<file path="src/rtl/alu_reg.sv">
// Single-cycle execute unit: eight-operation unsigned ALU followed by a
// registered result stage carrying out, carry, zero and a valid strobe.
module alu_reg #(
    parameter int WIDTH = 4
) (
    input  logic             clk,
    input  logic             rst_n,
    input  logic             in_valid,
    input  logic [WIDTH-1:0] A,
    input  logic [WIDTH-1:0] B,
    input  logic [2:0]       sel,
    output logic [WIDTH-1:0] out,
    output logic             carry,
    output logic             zero,
    output logic             out_valid
);

    typedef enum logic [2:0] {
        OP_ADD = 3'b000,
        OP_SUB = 3'b001,
        OP_AND = 3'b010,
        OP_OR  = 3'b011,
        OP_XOR = 3'b100,
        OP_NOT = 3'b101,
        OP_SHL = 3'b110,
        OP_SHR = 3'b111
    } op_e;

    // Result packed as {carry, value}; SUB's extra bit is the borrow (A < B).
    function automatic logic [WIDTH:0] alu_eval(
        input logic [WIDTH-1:0] a,
        input logic [WIDTH-1:0] b,
        input op_e              op
    );
        logic [WIDTH:0] res;
        res = '0;
        case (op)
            OP_ADD: res = {1'b0, a} + {1'b0, b};
            OP_SUB: res = {1'b0, a} - {1'b0, b};
            OP_AND: res = {1'b0, a & b};
            OP_OR:  res = {1'b0, a | b};
            OP_XOR: res = {1'b0, a ^ b};
            OP_NOT: res = {1'b0, ~a};
            OP_SHL: res = {a[WIDTH-1], a[WIDTH-2:0], 1'b0};
            OP_SHR: res = {a[0], 1'b0, a[WIDTH-1:1]};
            default: res = '0;
        endcase
        return res;
    endfunction

    function automatic logic is_zero(input logic [WIDTH-1:0] v);
        return (v == '0);
    endfunction

    logic [WIDTH:0]   w_res_p0;
    logic [WIDTH-1:0] r_out_p1;
    logic             r_carry_p1;
    logic             r_zero_p1;
    logic             r_vld_p1;

    always_comb begin
        w_res_p0 = alu_eval(A, B, op_e'(sel));
    end

    // p0 -> p1: capture result only on accepted requests, otherwise hold
    always_ff @(posedge clk or negedge rst_n) begin
        if (!rst_n) begin
            r_out_p1   <= '0;
            r_carry_p1 <= 1'b0;
            r_zero_p1  <= 1'b0;
            r_vld_p1   <= 1'b0;
        end else begin
            r_vld_p1 <= in_valid;
            if (in_valid) begin
                r_out_p1   <= w_res_p0[WIDTH-1:0];
                r_carry_p1 <= w_res_p0[WIDTH];
                r_zero_p1  <= is_zero(w_res_p0[WIDTH-1:0]);
            end
        end
    end

    assign out       = r_out_p1;
    assign carry     = r_carry_p1;
    assign zero      = r_zero_p1;
    assign out_valid = r_vld_p1;

endmodule

</file>
<file path="config.mk">
export PLATFORM = ihp-sg13g2
export DESIGN_NAME = alu_reg
export DESIGN_NICKNAME = d
export VERILOG_FILES = /design/src/rtl/alu_reg.sv
export SDC_FILE = /design/constraint.sdc
export NUM_CORES = 1
export LEC_CHECK = 0
export ABC_AREA = 1
export BUFFER_PORTS_ARGS = -buffer_cell sg13g2_buf_2
export CORE_AREA = 18 18 81 84
export CTS_BUF_LIST = sg13g2_buf_2
export CTS_CLUSTER_SIZE = 5
export DETAILED_ROUTE_END_ITERATION = 7
export DIE_AREA = 0 0 99 102
export GPL_TIMING_DRIVEN = 1
export MAX_ROUTING_LAYER = Metal4
export PLACE_DENSITY = 0.61
export SLEW_MARGIN = 20
export SYNTH_ARGS = -nofsm -noshare
export SYNTH_HDL_FRONTEND = slang
export SYNTH_SLANG_ARGS = --single-unit
</file>
<file path="constraint.sdc">
create_clock -name clk -period 3.2 [get_ports clk]
set_input_delay 0.32 -clock clk [delete_from_list [all_inputs] [get_ports clk]]
set_output_delay 0.32 -clock clk [all_outputs]
set_load 0.02 [all_outputs]
</file>
# Word-level counts from Yosys, hierarchy flattened
# Cells that the tools add are included.
# word_totals
register_bits	7
input_bits	14
out_inout_bits	7
elab_cells	20
# classes
add_sub_neg	2
eq_ne	7
muxes	1
bitwise	4
n_reduce_logical	2
# ops
operator	n
one-hot mux 5 bit (8 select lines)	1
equality test 3 bit, second input constant	4
equality test 3 x 2 -> 1 bit, second input constant	2
adder 4 x 4 -> 5 bit	1
subtractor 4 x 4 -> 5 bit	1
bitwise AND 4 bit	1
zero test 4 bit	1
inverter 4 bit	1
OR 4 bit	1
XOR 4 bit	1
equality test 3 x 1 -> 1 bit, second input constant	1
zero test 3 bit	1

# Logic depth before layout (Yosys ltp)
# Gate-level depths: netlist (run 1).
# depth
ltp_word	3
depth_mapped	15
mapped_depth_nobuf	15

# Worst setup path before layout (run 1)
# OpenSTA, ideal clock, no wires.
# synth_timing
kind	input to register
from	input port sel[2]
to	register r_zero_p1 (netlist: zero)
setup_ns	0.117
arrival_time_ns	1.175
required_time_ns	3.083
slack_ns	1.908
cell_stages	15
path_buffers	0
cell_sequence	nor2_2 > nand2_2 > nand2_2 > nand2_2 > nand2_1 > nand2_1 > nand2_1 > nor2b_2 > inv_1 > nand2_1 > nand2b_1 > nand3_1 > nand2_2 > nand2b_1 > nand2_1
# synth_via
elab_chain_cells	3
elab_cells_between_ends	10
classes_between	7 x eq/ne; 1 x mux; 2 x reduce/logical
# synth_rtl
item	line_no	source
from (decl)	11	input logic [2:0] sel,
equality test 3 bit, or another cell as far along	37	case (op)
one-hot mux 5 bit (8 select lines) (*)	37	
zero test 4 bit (*)	52	return (v == '0);
to (signal assigned)	77	r_zero_p1 <= is_zero(w_res_p0[WIDTH-1:0]);
to (decl)	58	logic r_zero_p1;
# Mark *: on every way between the ends. The rest lies on a longest branch, timed or not.
# A chain may end at the register's enable or synchronous reset.

# Worst setup path in the final report (run 1)
# layout_timing
from	input port sel[1]
to	register r_zero_p1 (netlist: zero)
# The elaborated chain is that of the path after synthesis.

==> results by group, run 1 <==
Status
  – Status: completed

CTS
  – CTS Buf Count: 3
  – Sink Count: 7
  – CTS tree: built
  – Worst-case clock buffer depth: 2
  – Post-CTS Hold Buffers: 0
  – Postcts setup bufs: 0
  – Latest clock arrival within the worst-skew pair: ~0.15 ns
  – Post_cts resized: 0
  – Clk pin slew, worst setup/hold paths: around 0.04 ns
  – H-tree depth: 1
  – CTS Root Cell: buf_2

Layout
  – Most frequent cells in the layout: nand2_1, buf_2, inv_1
  – Share of layout cells above drive strength 1: 0.227
  – Synth-to-layout area growth: 16.5%
  – Design area: between 1500 and 2000 um^2
  – ANT cells: 0
  – Final nets: approximately 160
  – Most common cell after layout, fill and taps aside: nand2_1
  – Non-filler instance count after layout: 141

Floorplanning
  – Tap cells: 0
  – Core area: 4010 um^2
  – Total die area: 10100 um^2
  – Initial Utilization: 0.324
  – Ports: 21
  – Die Wd: ~99 um
  – Row count: 17
  – Die height: approximately 100 um

Placement
  – Post-detail-place hpwl: approximately 2400 um
  – Cell Count Post-Placement: about 140
  – Port bufs: 20
  – Placer Congestion: between 0.6 and 0.7
  – Placed cell area: 1480 um^2

Timing
  – Min Clock Period, post-route: about 1.4 ns
  – Hold Fails Final Rpt: 0
  – Setup TNS: 0 ns
  – Achievable Freq: 708 MHz
  – Max-slew violation count: 0
  – RSZ-0062 raised after global routing: no
  – Final period utilization: 0.442
  – Max-fanout violation count: 0
  – Slew @ Worst Pin: 0.332 ns
  – Final setup fails: 0
  – Hold_ws: 0.299 ns
  – Skew final: 0 ns
  – Slew headroom: 0.867

Routing
  – Routed wire length: 2830 um
  – Routed WL per cell: between 20 and 25 um
  – Drt pass-1 iters: 4
  – Vias per Instance: about 5.8
  – ANT nets after route: 0
  – Iteration-0 DRC Markers: 50
  – Final routed DRC violation total: 0
  – Total vias in the final route: 821

Synthesis
  – Synthesized Nets: between 100 and 150
  – Yosys top cell area share: 0.264
  – Syn Inst Count: 117
  – Synth area leader: dfrbpq_1
  – Yosys warning total: 1
  – Top cells by area, synth: dfrbpq_1, nand2_1, inv_1, nand3_1, nand2_2
  – Avg Cell Area, Syn: between 10 and 15 um^2
  – Netlist cell types: 23
  – Synth Cell Area: around 1300 um^2
  – Seq/Total Area, Yosys: 0.264
  – Yosys reg bits: 7

Global routing
  – Initial antenna violation count: 0
  – Vias in the first global route: 850
  – Largest net degree at the start of global routing: 8
  – GR Util All Layers: 0.0587
  – First-pass GRT wire length: between 4000 and 5000 um
  – Grt total ovfl: 0

Setup path
  – CP max FO: 6
  – CP Data Arrival Time: 1.45 ns
  – Critical Path Most Common Cell: nand2_1
  – Slowest stage cell, crit path: nand2_2
  – Worst EP required: around 3.2 ns
  – Worst path max stage delay: approximately 0.15 ns
  – Reg2Reg Setup Slack: ~2.8 ns
  – Startpoint types: input pin
  – CP Cell Sequence: buf_2, nor2_2, nand2_2, nand2_2, nand2_2, nand2_1, nand2_1, nand2_1, nor2b_2, inv_1, nand3_1, nand2_1, nor3_1, nand2b_1, nand2_1
  – Setup Crit Path Kind: in -> reg
  – CP Capture Type: flop

Power
  – Leakage power: 157 nW
  – Total Power: 0.246 mW
  – Max IR drop VDD: 0.331 mV
  – Power per cell area: ~160 nW/um^2

Min path
  – Min-Delay Path Class: reg -> reg

Flow run
  – Max Cap Violations: 0
-- through the flow --
step,worst slack [ns],utilization
final,1.79,0.377
after CTS,1.79,0.377
after floorplan,1.91,-
after detailed placement,1.63,0.369
after global placement,1.67,0.369
after global routing,1.60,0.377
-- cell type report --
cell class                 instances  area (um^2)
sequential                         7          343
multi-input combinational         91          851
fill                             286         2500
clock inverter                     1         5.44
inverter                          19          103
clock buffer                       3         27.2
timing repair buffer              20          181
-- report_power, final --
part           internal, mW  switching, mW  total, mW
combinational        0.0303         0.0432     0.0736
clock                0.0194         0.0191     0.0386
sequential            0.131        0.00314      0.134
total                 0.181         0.0655      0.246
-- cell usage after synthesis (all sizes together) --
library cell / n
inv: 19
a221oi: 1
mux2: 2
a22oi: 4
and2: 1
dfrbpq: 7
o21ai: 6
nor2b: 3
nor4: 1
nor2: 5
nor3: 7
a21oi: 7
a21o: 1
nand3b: 1
nand3: 11
nand2b: 4
xor2: 2
nand2: 32
nand4: 2
xnor2: 1
-- registers in the layout (all words and copies together), names as in the netlist --
name / count
carry: 1
zero: 1
out_valid: 1
out: 4
-- worst max-delay path, delay by kind of cell --
| kind | cells | cell delay (ns) |
|---|---|---|
| and+or+nand+nor | 13 | 0.98 |
| buffers and inverters | 2 | 0.13 |
-- path summary, 6_finish.rpt --
kind / from / to / cells after the start
min in group asynchronous: rst_n / out[0] / 1
setup / recovery: sel[1] / zero / 15
hold / removal: out[3] / out[3] / 2
hold reg to reg: out[3] / out[3] / 2
max in group asynchronous: rst_n / carry / 1
setup reg to reg: out[3] / out[3] / 2
-- layer usage --
layer   wire length (um)  part of all wire  track usage
Metal2              1420              0.50        0.112
Metal3              1300              0.46       0.0632
Metal4                99             0.035            0
Metal5                 0                 0            -
-- cell families (layout without fill, tap and decap cells) --
family                    Yosys count  count (layout)  share of synthesized area
and+or+nand+nor                    67              67                      0.449
AOI/OAI and AO/OA                  19              19                      0.145
xor gates and xnor gates            3               3                     0.0336
muxes                               2               2                     0.0280
buffers and inverters              19              43                     0.0797
DFF                                 7               7                      0.264
Power figures use the tool's default switching activity.
==> run 2, diff against run 1 <==
==> config.mk (replaced) <==
export PLATFORM = ihp-sg13g2
export DESIGN_NAME = alu_reg
export DESIGN_NICKNAME = d
export VERILOG_FILES = /design/src/rtl/alu_reg.sv
export SDC_FILE = /design/constraint.sdc
export NUM_CORES = 1
export LEC_CHECK = 0
export ABC_AREA = 0
export BUFFER_PORTS_ARGS = -buffer_cell sg13g2_buf_2
export CORE_UTILIZATION = 40
export CTS_BUF_LIST = sg13g2_buf_2
export CTS_CLUSTER_SIZE = 5
export DETAILED_ROUTE_END_ITERATION = 7
export GPL_TIMING_DRIVEN = 1
export MAX_ROUTING_LAYER = Metal4
export PLACE_DENSITY = 0.71
export SLEW_MARGIN = 20
export SYNTH_ARGS = -nofsm -noshare
export SYNTH_HDL_FRONTEND = slang
export SYNTH_SLANG_ARGS = --single-unit
==> constraint.sdc (replaced) <==
create_clock -name clk -period 1.22 [get_ports clk]
set_input_delay 0.122 -clock clk [delete_from_list [all_inputs] [get_ports clk]]
set_output_delay 0.122 -clock clk [all_outputs]
set_load 0.02 [all_outputs]
==> results by group, run 2 <==
Status
  – Status: completed

Synthesis
  – Synth Cell Area: 1550 um^2
  – Most used flip-flop cell after synthesis: dfrbpq_1
  – Synthesized Nets: 134
  – Seq/Total Area, Yosys: 0.221
  – Yosys top cell area share: 0.221
  – Synth area leader: dfrbpq_1
  – Synth cell count leaders: o21ai_1, a21oi_1, nor2_1
  – Most numerous cell in the Yosys netlist: o21ai_1
  – Syn Inst Count: between 100 and 150
  – Netlist cell types: 29
  – Avg Cell Area, Syn: 12.9 um^2
  – Yosys warning total: 1
  – Yosys reg bits: 7
  – Top cells by area, synth: dfrbpq_1, o21ai_1, a21oi_1, mux2_1, xnor2_1

Timing
  – Final period utilization: 0.906
  – Min Clock Period, post-route: between 1 and 1.5 ns
  – Slew @ Worst Pin: between 0.15 and 0.2 ns
  – Slew headroom: 0.931
  – Max-fanout violation count: 0
  – Skew final: 0 ns
  – Max-slew violation count: 0
  – Final setup fails: 0
  – Hold Fails Final Rpt: 0
  – Setup TNS: 0 ns
  – Hold_ws: just over 0.2 ns
  – RSZ-0062 raised after global routing: no
  – Achievable Freq: around 900 MHz

Setup path
  – CP Cell Sequence: buf_2, nor2_2, a21oi_1, xnor2_1, a21oi_1, a221oi_1, mux2_1, a21oi_2
  – Worst EP required: 1.24 ns
  – Critical path buffers and inverters: 1
  – CP Capture Type: flop
  – Crit path depth: 8
  – Worst Reg-to-Reg Cells: 2
  – Slowest stage cell, crit path: mux2_1
  – CP Data Arrival Time: 1.13 ns
  – Setup Crit Path Kind: in -> reg
  – Startpoint types: input pin
  – Critical Path Most Common Cell: a21oi_1
  – Family with the most delay on the worst path: compound AO/OA/AOI/OAI gates
  – CP max FO: 6
  – Worst path max stage delay: roughly 0.20 ns

Floorplanning
  – Initial Utilization: 0.415
  – Ports: 21
  – Die height: ~100 um
  – Total die area: 9470 um^2
  – Die Wd: a little under 100 um
  – Row count: 16
  – Core area: about 3700 um^2
  – Tap cells: 0

CTS
  – CTS tree: built
  – Worst-case clock buffer depth: 2
  – CTS Buf Count: 3
  – H-tree depth: 1
  – Sink Count: 7
  – Postcts setup bufs: 0
  – CTS Root Cell: buf_2
  – Latest clock arrival within the worst-skew pair: about 0.14 ns
  – Post-CTS Hold Buffers: 0
  – Post_cts resized: 0
  – Clk pin slew, worst setup/hold paths: about 0.05 ns

Routing
  – Final routed DRC violation total: 0
  – Drt pass-1 iters: 4
  – Routed wire length: around 3300 um
  – Routed Metal2 length: between 1500 and 2000 um
  – Iteration-0 DRC Markers: 48
  – Total length of routed Metal4 wires: 105 um
  – ANT nets after route: 0
  – Routed WL per cell: roughly 20 um
  – Total vias in the final route: 961
  – DR WL Metal3: 1380 um
  – Vias per Instance: between 5 and 6

Layout
  – Core Util, Final: 0.509
  – Max reg flops: 4
  – ANT cells: 0
  – Most frequent cells in the layout: buf_1, buf_2, o21ai_1
  – Most common cell after layout, fill and taps aside: buf_1
  – Share of layout cells above drive strength 1: 0.190
  – Synth-to-layout area growth: 22.7%
  – Final nets: between 150 and 200

Global routing
  – Initial antenna violation count: 0
  – Largest net degree at the start of global routing: 9
  – First-pass GRT wire length: ~5800 um
  – GR Util All Layers: 0.0740
  – Vias in the first global route: a little over 1000
  – Grt total ovfl: 0

Placement
  – Placer Congestion: 0.585
  – Post-detail-place hpwl: approximately 2800 um
  – Port bufs: 20

Power
  – Total Power: around 0.7 mW
  – Leakage power: around 120 nW
  – Max IR drop VDD: between 1 and 1.5 mV
  – Power per cell area: 374 nW/um^2

Min path
  – Min-Delay Path Class: in -> async

Flow run
  – Max Cap Violations: 0
run 2: cell types whose count changed after synthesis, moves of 4 or more:
cell | before | now
a221oi_1 | 1 | 5
nand2_1 | 25 | 5
nand3_1 | 11 | 6
buf_2 | 0 | 4
inv_1 | 19 | 5
o21ai_1 | 6 | 13
xnor2_1 | 1 | 6
nor2_1 | 4 | 10
buf_1 | 0 | 4
a21o_1 | 1 | 5
nor3_1 | 7 | 2
nand2_2 | 7 | 0
run 2: final cells by class:
cell class                      count  area [um^2]
Clock inverter                      1         5.44
Sequential cell                     7          343
Clock buffer                        3         27.2
Inverter                            5         27.2
Fill cell                         237         1840
Timing Repair Buffer               55          459
Multi-Input combinational cell     97         1040
run 2: worst reg2reg max path, stage by stage, from the launching register on:
cell and delay, ns:
dfrbpq_1 0.19, nor2b_1 0.10, a21o_1 0.08
run 2: logic make-up (layout without fill, tap and decap cells):
family,count (synthesis),in the layout,synth area share
multiplexers,5,5,0.0584
XOR/XNOR,9,9,0.0841
AND/OR/NAND/NOR,45,45,0.268
flip-flops,7,7,0.221
AO/OA/AOI/OAI,38,38,0.262
buffers and inverters,16,64,0.107
run 2: worst paths after layout:
check / from / end / slack [ns]
setup / recovery: sel[1] / carry / 0.11
hold / removal: rst_n / out[2] / 0.21
setup reg to reg: zero / zero / 0.74
hold reg to reg: out[3] / out[3] / 0.30
max in group asynchronous: rst_n / out_valid / 0.99
min in group clk: in_valid / carry / 0.23
run 2: where the power goes:
group | internal, mW | switching, mW | total (mW)
clock network | 0.0509 | 0.0515 | 0.102
registers | 0.342 | 0.00933 | 0.351
logic | 0.121 | 0.138 | 0.259
total | 0.514 | 0.199 | 0.713
run 2: layer usage:
metal / track usage / vias to the layer above / share of wire
Metal5: - / - / 0
Metal4: 0 / 0 / 0.032
Metal2: 0.147 / 417 / 0.55
Metal3: 0.0750 / 23 / 0.42
Metal1: - / 521 / -
run 2: metrics by stage:
step	cell area (um^2)	setup WS (ns)	std cells
global route	1910	0.0161	168
CTS	1910	0.117	168
global placement	1870	-0.0201	164
detailed placement	1870	-0.0358	164
floorplan	1550	-0.000785	120
finish	1910	0.115	168
==> run 3, diff against run 2 <==
--- a/config.mk
+++ b/config.mk
@@ -13,8 +13,9 @@
 export DETAILED_ROUTE_END_ITERATION = 7
 export GPL_TIMING_DRIVEN = 1
 export MAX_ROUTING_LAYER = Metal4
-export PLACE_DENSITY = 0.71
+export PLACE_DENSITY = 0.69
 export SLEW_MARGIN = 20
 export SYNTH_ARGS = -nofsm -noshare
 export SYNTH_HDL_FRONTEND = slang
 export SYNTH_SLANG_ARGS = --single-unit
+export TNS_END_PERCENT = 5
==> constraint.sdc (replaced) <==
create_clock -name clk -period 1.1 [get_ports clk]
set_input_delay 0.11 -clock clk [delete_from_list [all_inputs] [get_ports clk]]
set_output_delay 0.11 -clock clk [all_outputs]
set_load 0.02 [all_outputs]
==> results by group, run 3 (same netlist as run 2, synthesis figures left out) <==
Routing
  – Final routed DRC violation total: 0
  – Drt pass-1 iters: 4
  – Routed wire length: 3400 um
  – Total vias in the final route: slightly below 1000
  – Vias per Instance: 5.60
  – Routed WL per cell: roughly 19 um
  – ANT nets after route: 0
  – Iteration-0 DRC Markers: 81

Power
  – Total Power: slightly above 0.8 mW
  – Max IR drop VDD: roughly 1.4 mV
  – Leakage power: 116 nW
  – Power per cell area: 397 nW/um^2

Timing
  – Fin worst setup slack: -0.00597 ns
  – Hold_ws: 0.0886 ns
  – Skew final: 0 ns
  – Achievable Freq: between 900 and 1000 MHz
  – Slew headroom: 0.915
  – Slew @ Worst Pin: roughly 0.21 ns
  – Min Clock Period, post-route: 1.11 ns
  – Hold Fails Final Rpt: 0
  – Setup TNS: -0.0106 ns
  – Final setup fails: 2
  – Max-slew violation count: 0
  – Max-fanout violation count: 0
  – Final period utilization: 1.01
  – RSZ-0062 raised after global routing: yes

Status
  – Status: finished with violations
  – Failing checks: setup timing

CTS
  – Sink Count: 7
  – Worst-case clock buffer depth: 2
  – CTS tree: built
  – Latest clock arrival within the worst-skew pair: approximately 0.15 ns
  – Clk pin slew, worst setup/hold paths: around 0.04 ns
  – CTS Root Cell: buf_2
  – H-tree depth: 1
  – CTS Buf Count: 3

Placement
  – Placed cell area: between 1500 and 2000 um^2
  – Placer Congestion: just under 0.6
  – Post-detail-place hpwl: roughly 2800 um
  – Cell Count Post-Placement: about 170
  – Port bufs: 20

Floorplanning
  – Die height: 97.3 um
  – Initial Utilization: 0.415
  – Row count: 16
  – Total die area: approximately 9500 um^2
  – Die Wd: roughly 100 um
  – Ports: 21
  – Core area: roughly 3700 um^2
  – Tap cells: 0

Global routing
  – Grt total ovfl: 0
  – Initial antenna violation count: 0
  – First-pass GRT wire length: 5750 um
  – Vias in the first global route: 993
  – GR Util All Layers: 0.0738
  – Largest net degree at the start of global routing: 9

Setup path
  – CP Capture Type: flop
  – Worst EP required: about 1.1 ns
  – CP max FO: 7
  – Setup Crit Path Kind: in -> reg
  – Startpoint types: input pin
  – CP Data Arrival Time: approximately 1.1 ns

Layout
  – Most common cell after layout, fill and taps aside: buf_1
  – Max reg flops: 4
  – Share of layout cells above drive strength 1: 0.216
  – Synth-to-layout area growth: 31.1%
  – Final nets: 191
  – ANT cells: 0
  – Most frequent cells in the layout: buf_1, buf_2, o21ai_1
  – Non-filler instance count after layout: ~180
  – Design area: between 2000 and 2500 um^2

Flow run
  – Max Cap Violations: 0

Min path
  – Min-Delay Path Class: in -> reg
run 3: power breakdown:
group          total (mW)  internal (mW)  switching [mW]
Clock               0.109         0.0564          0.0529
Sequential          0.390          0.380         0.00992
Combinational       0.310          0.151           0.159
run 3: worst max-delay path: stages:
cell	delay, ns
buf_4	0.07
buf_8	0.08
nand2_1	0.03
o21ai_1	0.07
a221oi_1	0.17
buf_2	0.14
a221oi_1	0.05
a221oi_1	0.14
mux2_1	0.20
a21oi_2	0.06
run 3: routing by layer:
layer	global-route usage	vias up	wire (um)
Metal1	-	543	-
Metal2	0.151	421	1970
Metal3	0.0711	21	1350
Metal4	0	0	83
Metal5	-	-	0
run 3: layout make-up:
class                   instances  area, um^2
flip-flops and latches          7         343
clock buffers                   3        27.2
clock inverters                 1        5.44
fillers                       237        1710
repair buffers                 63         579
inverters                       5        27.2
multi-input cells              97        1050
run 3: per-stage QoR:
stage	worst slack (ns)	utilization
2_1_floorplan	-0.109	-
3_3_place_gp	-0.163	0.512
6_report	-0.00597	0.544
5_1_grt	-0.0599	0.544
3_5_place_dp	-0.183	0.512
4_1_cts	-0.00473	0.522
run 3: final timing paths:
| check | start | endpoint | slack, ns | cells after the start |
|---|---|---|---|---|
| min in group asynchronous | rst_n | out[3] | 0.20 | 1 |
| worst min-delay path | in_valid | out_valid | 0.09 | 1 |
| worst min register to register | out[2] | out[2] | 0.30 | 2 |
| worst max-delay path | B[1] | carry | -0.006 | 10 |
| max in group asynchronous | rst_n | out[1] | 0.88 | 1 |
| worst max register to register | zero | zero | 0.62 | 2 |
run 3: repair_timing:
item                       in CTS  in global routing
setup endpoints to repair       2                  3
hold buffers                    0                  0
resized for setup               3                  6
pin swaps                       0                  8
setup buffers                   0                  4
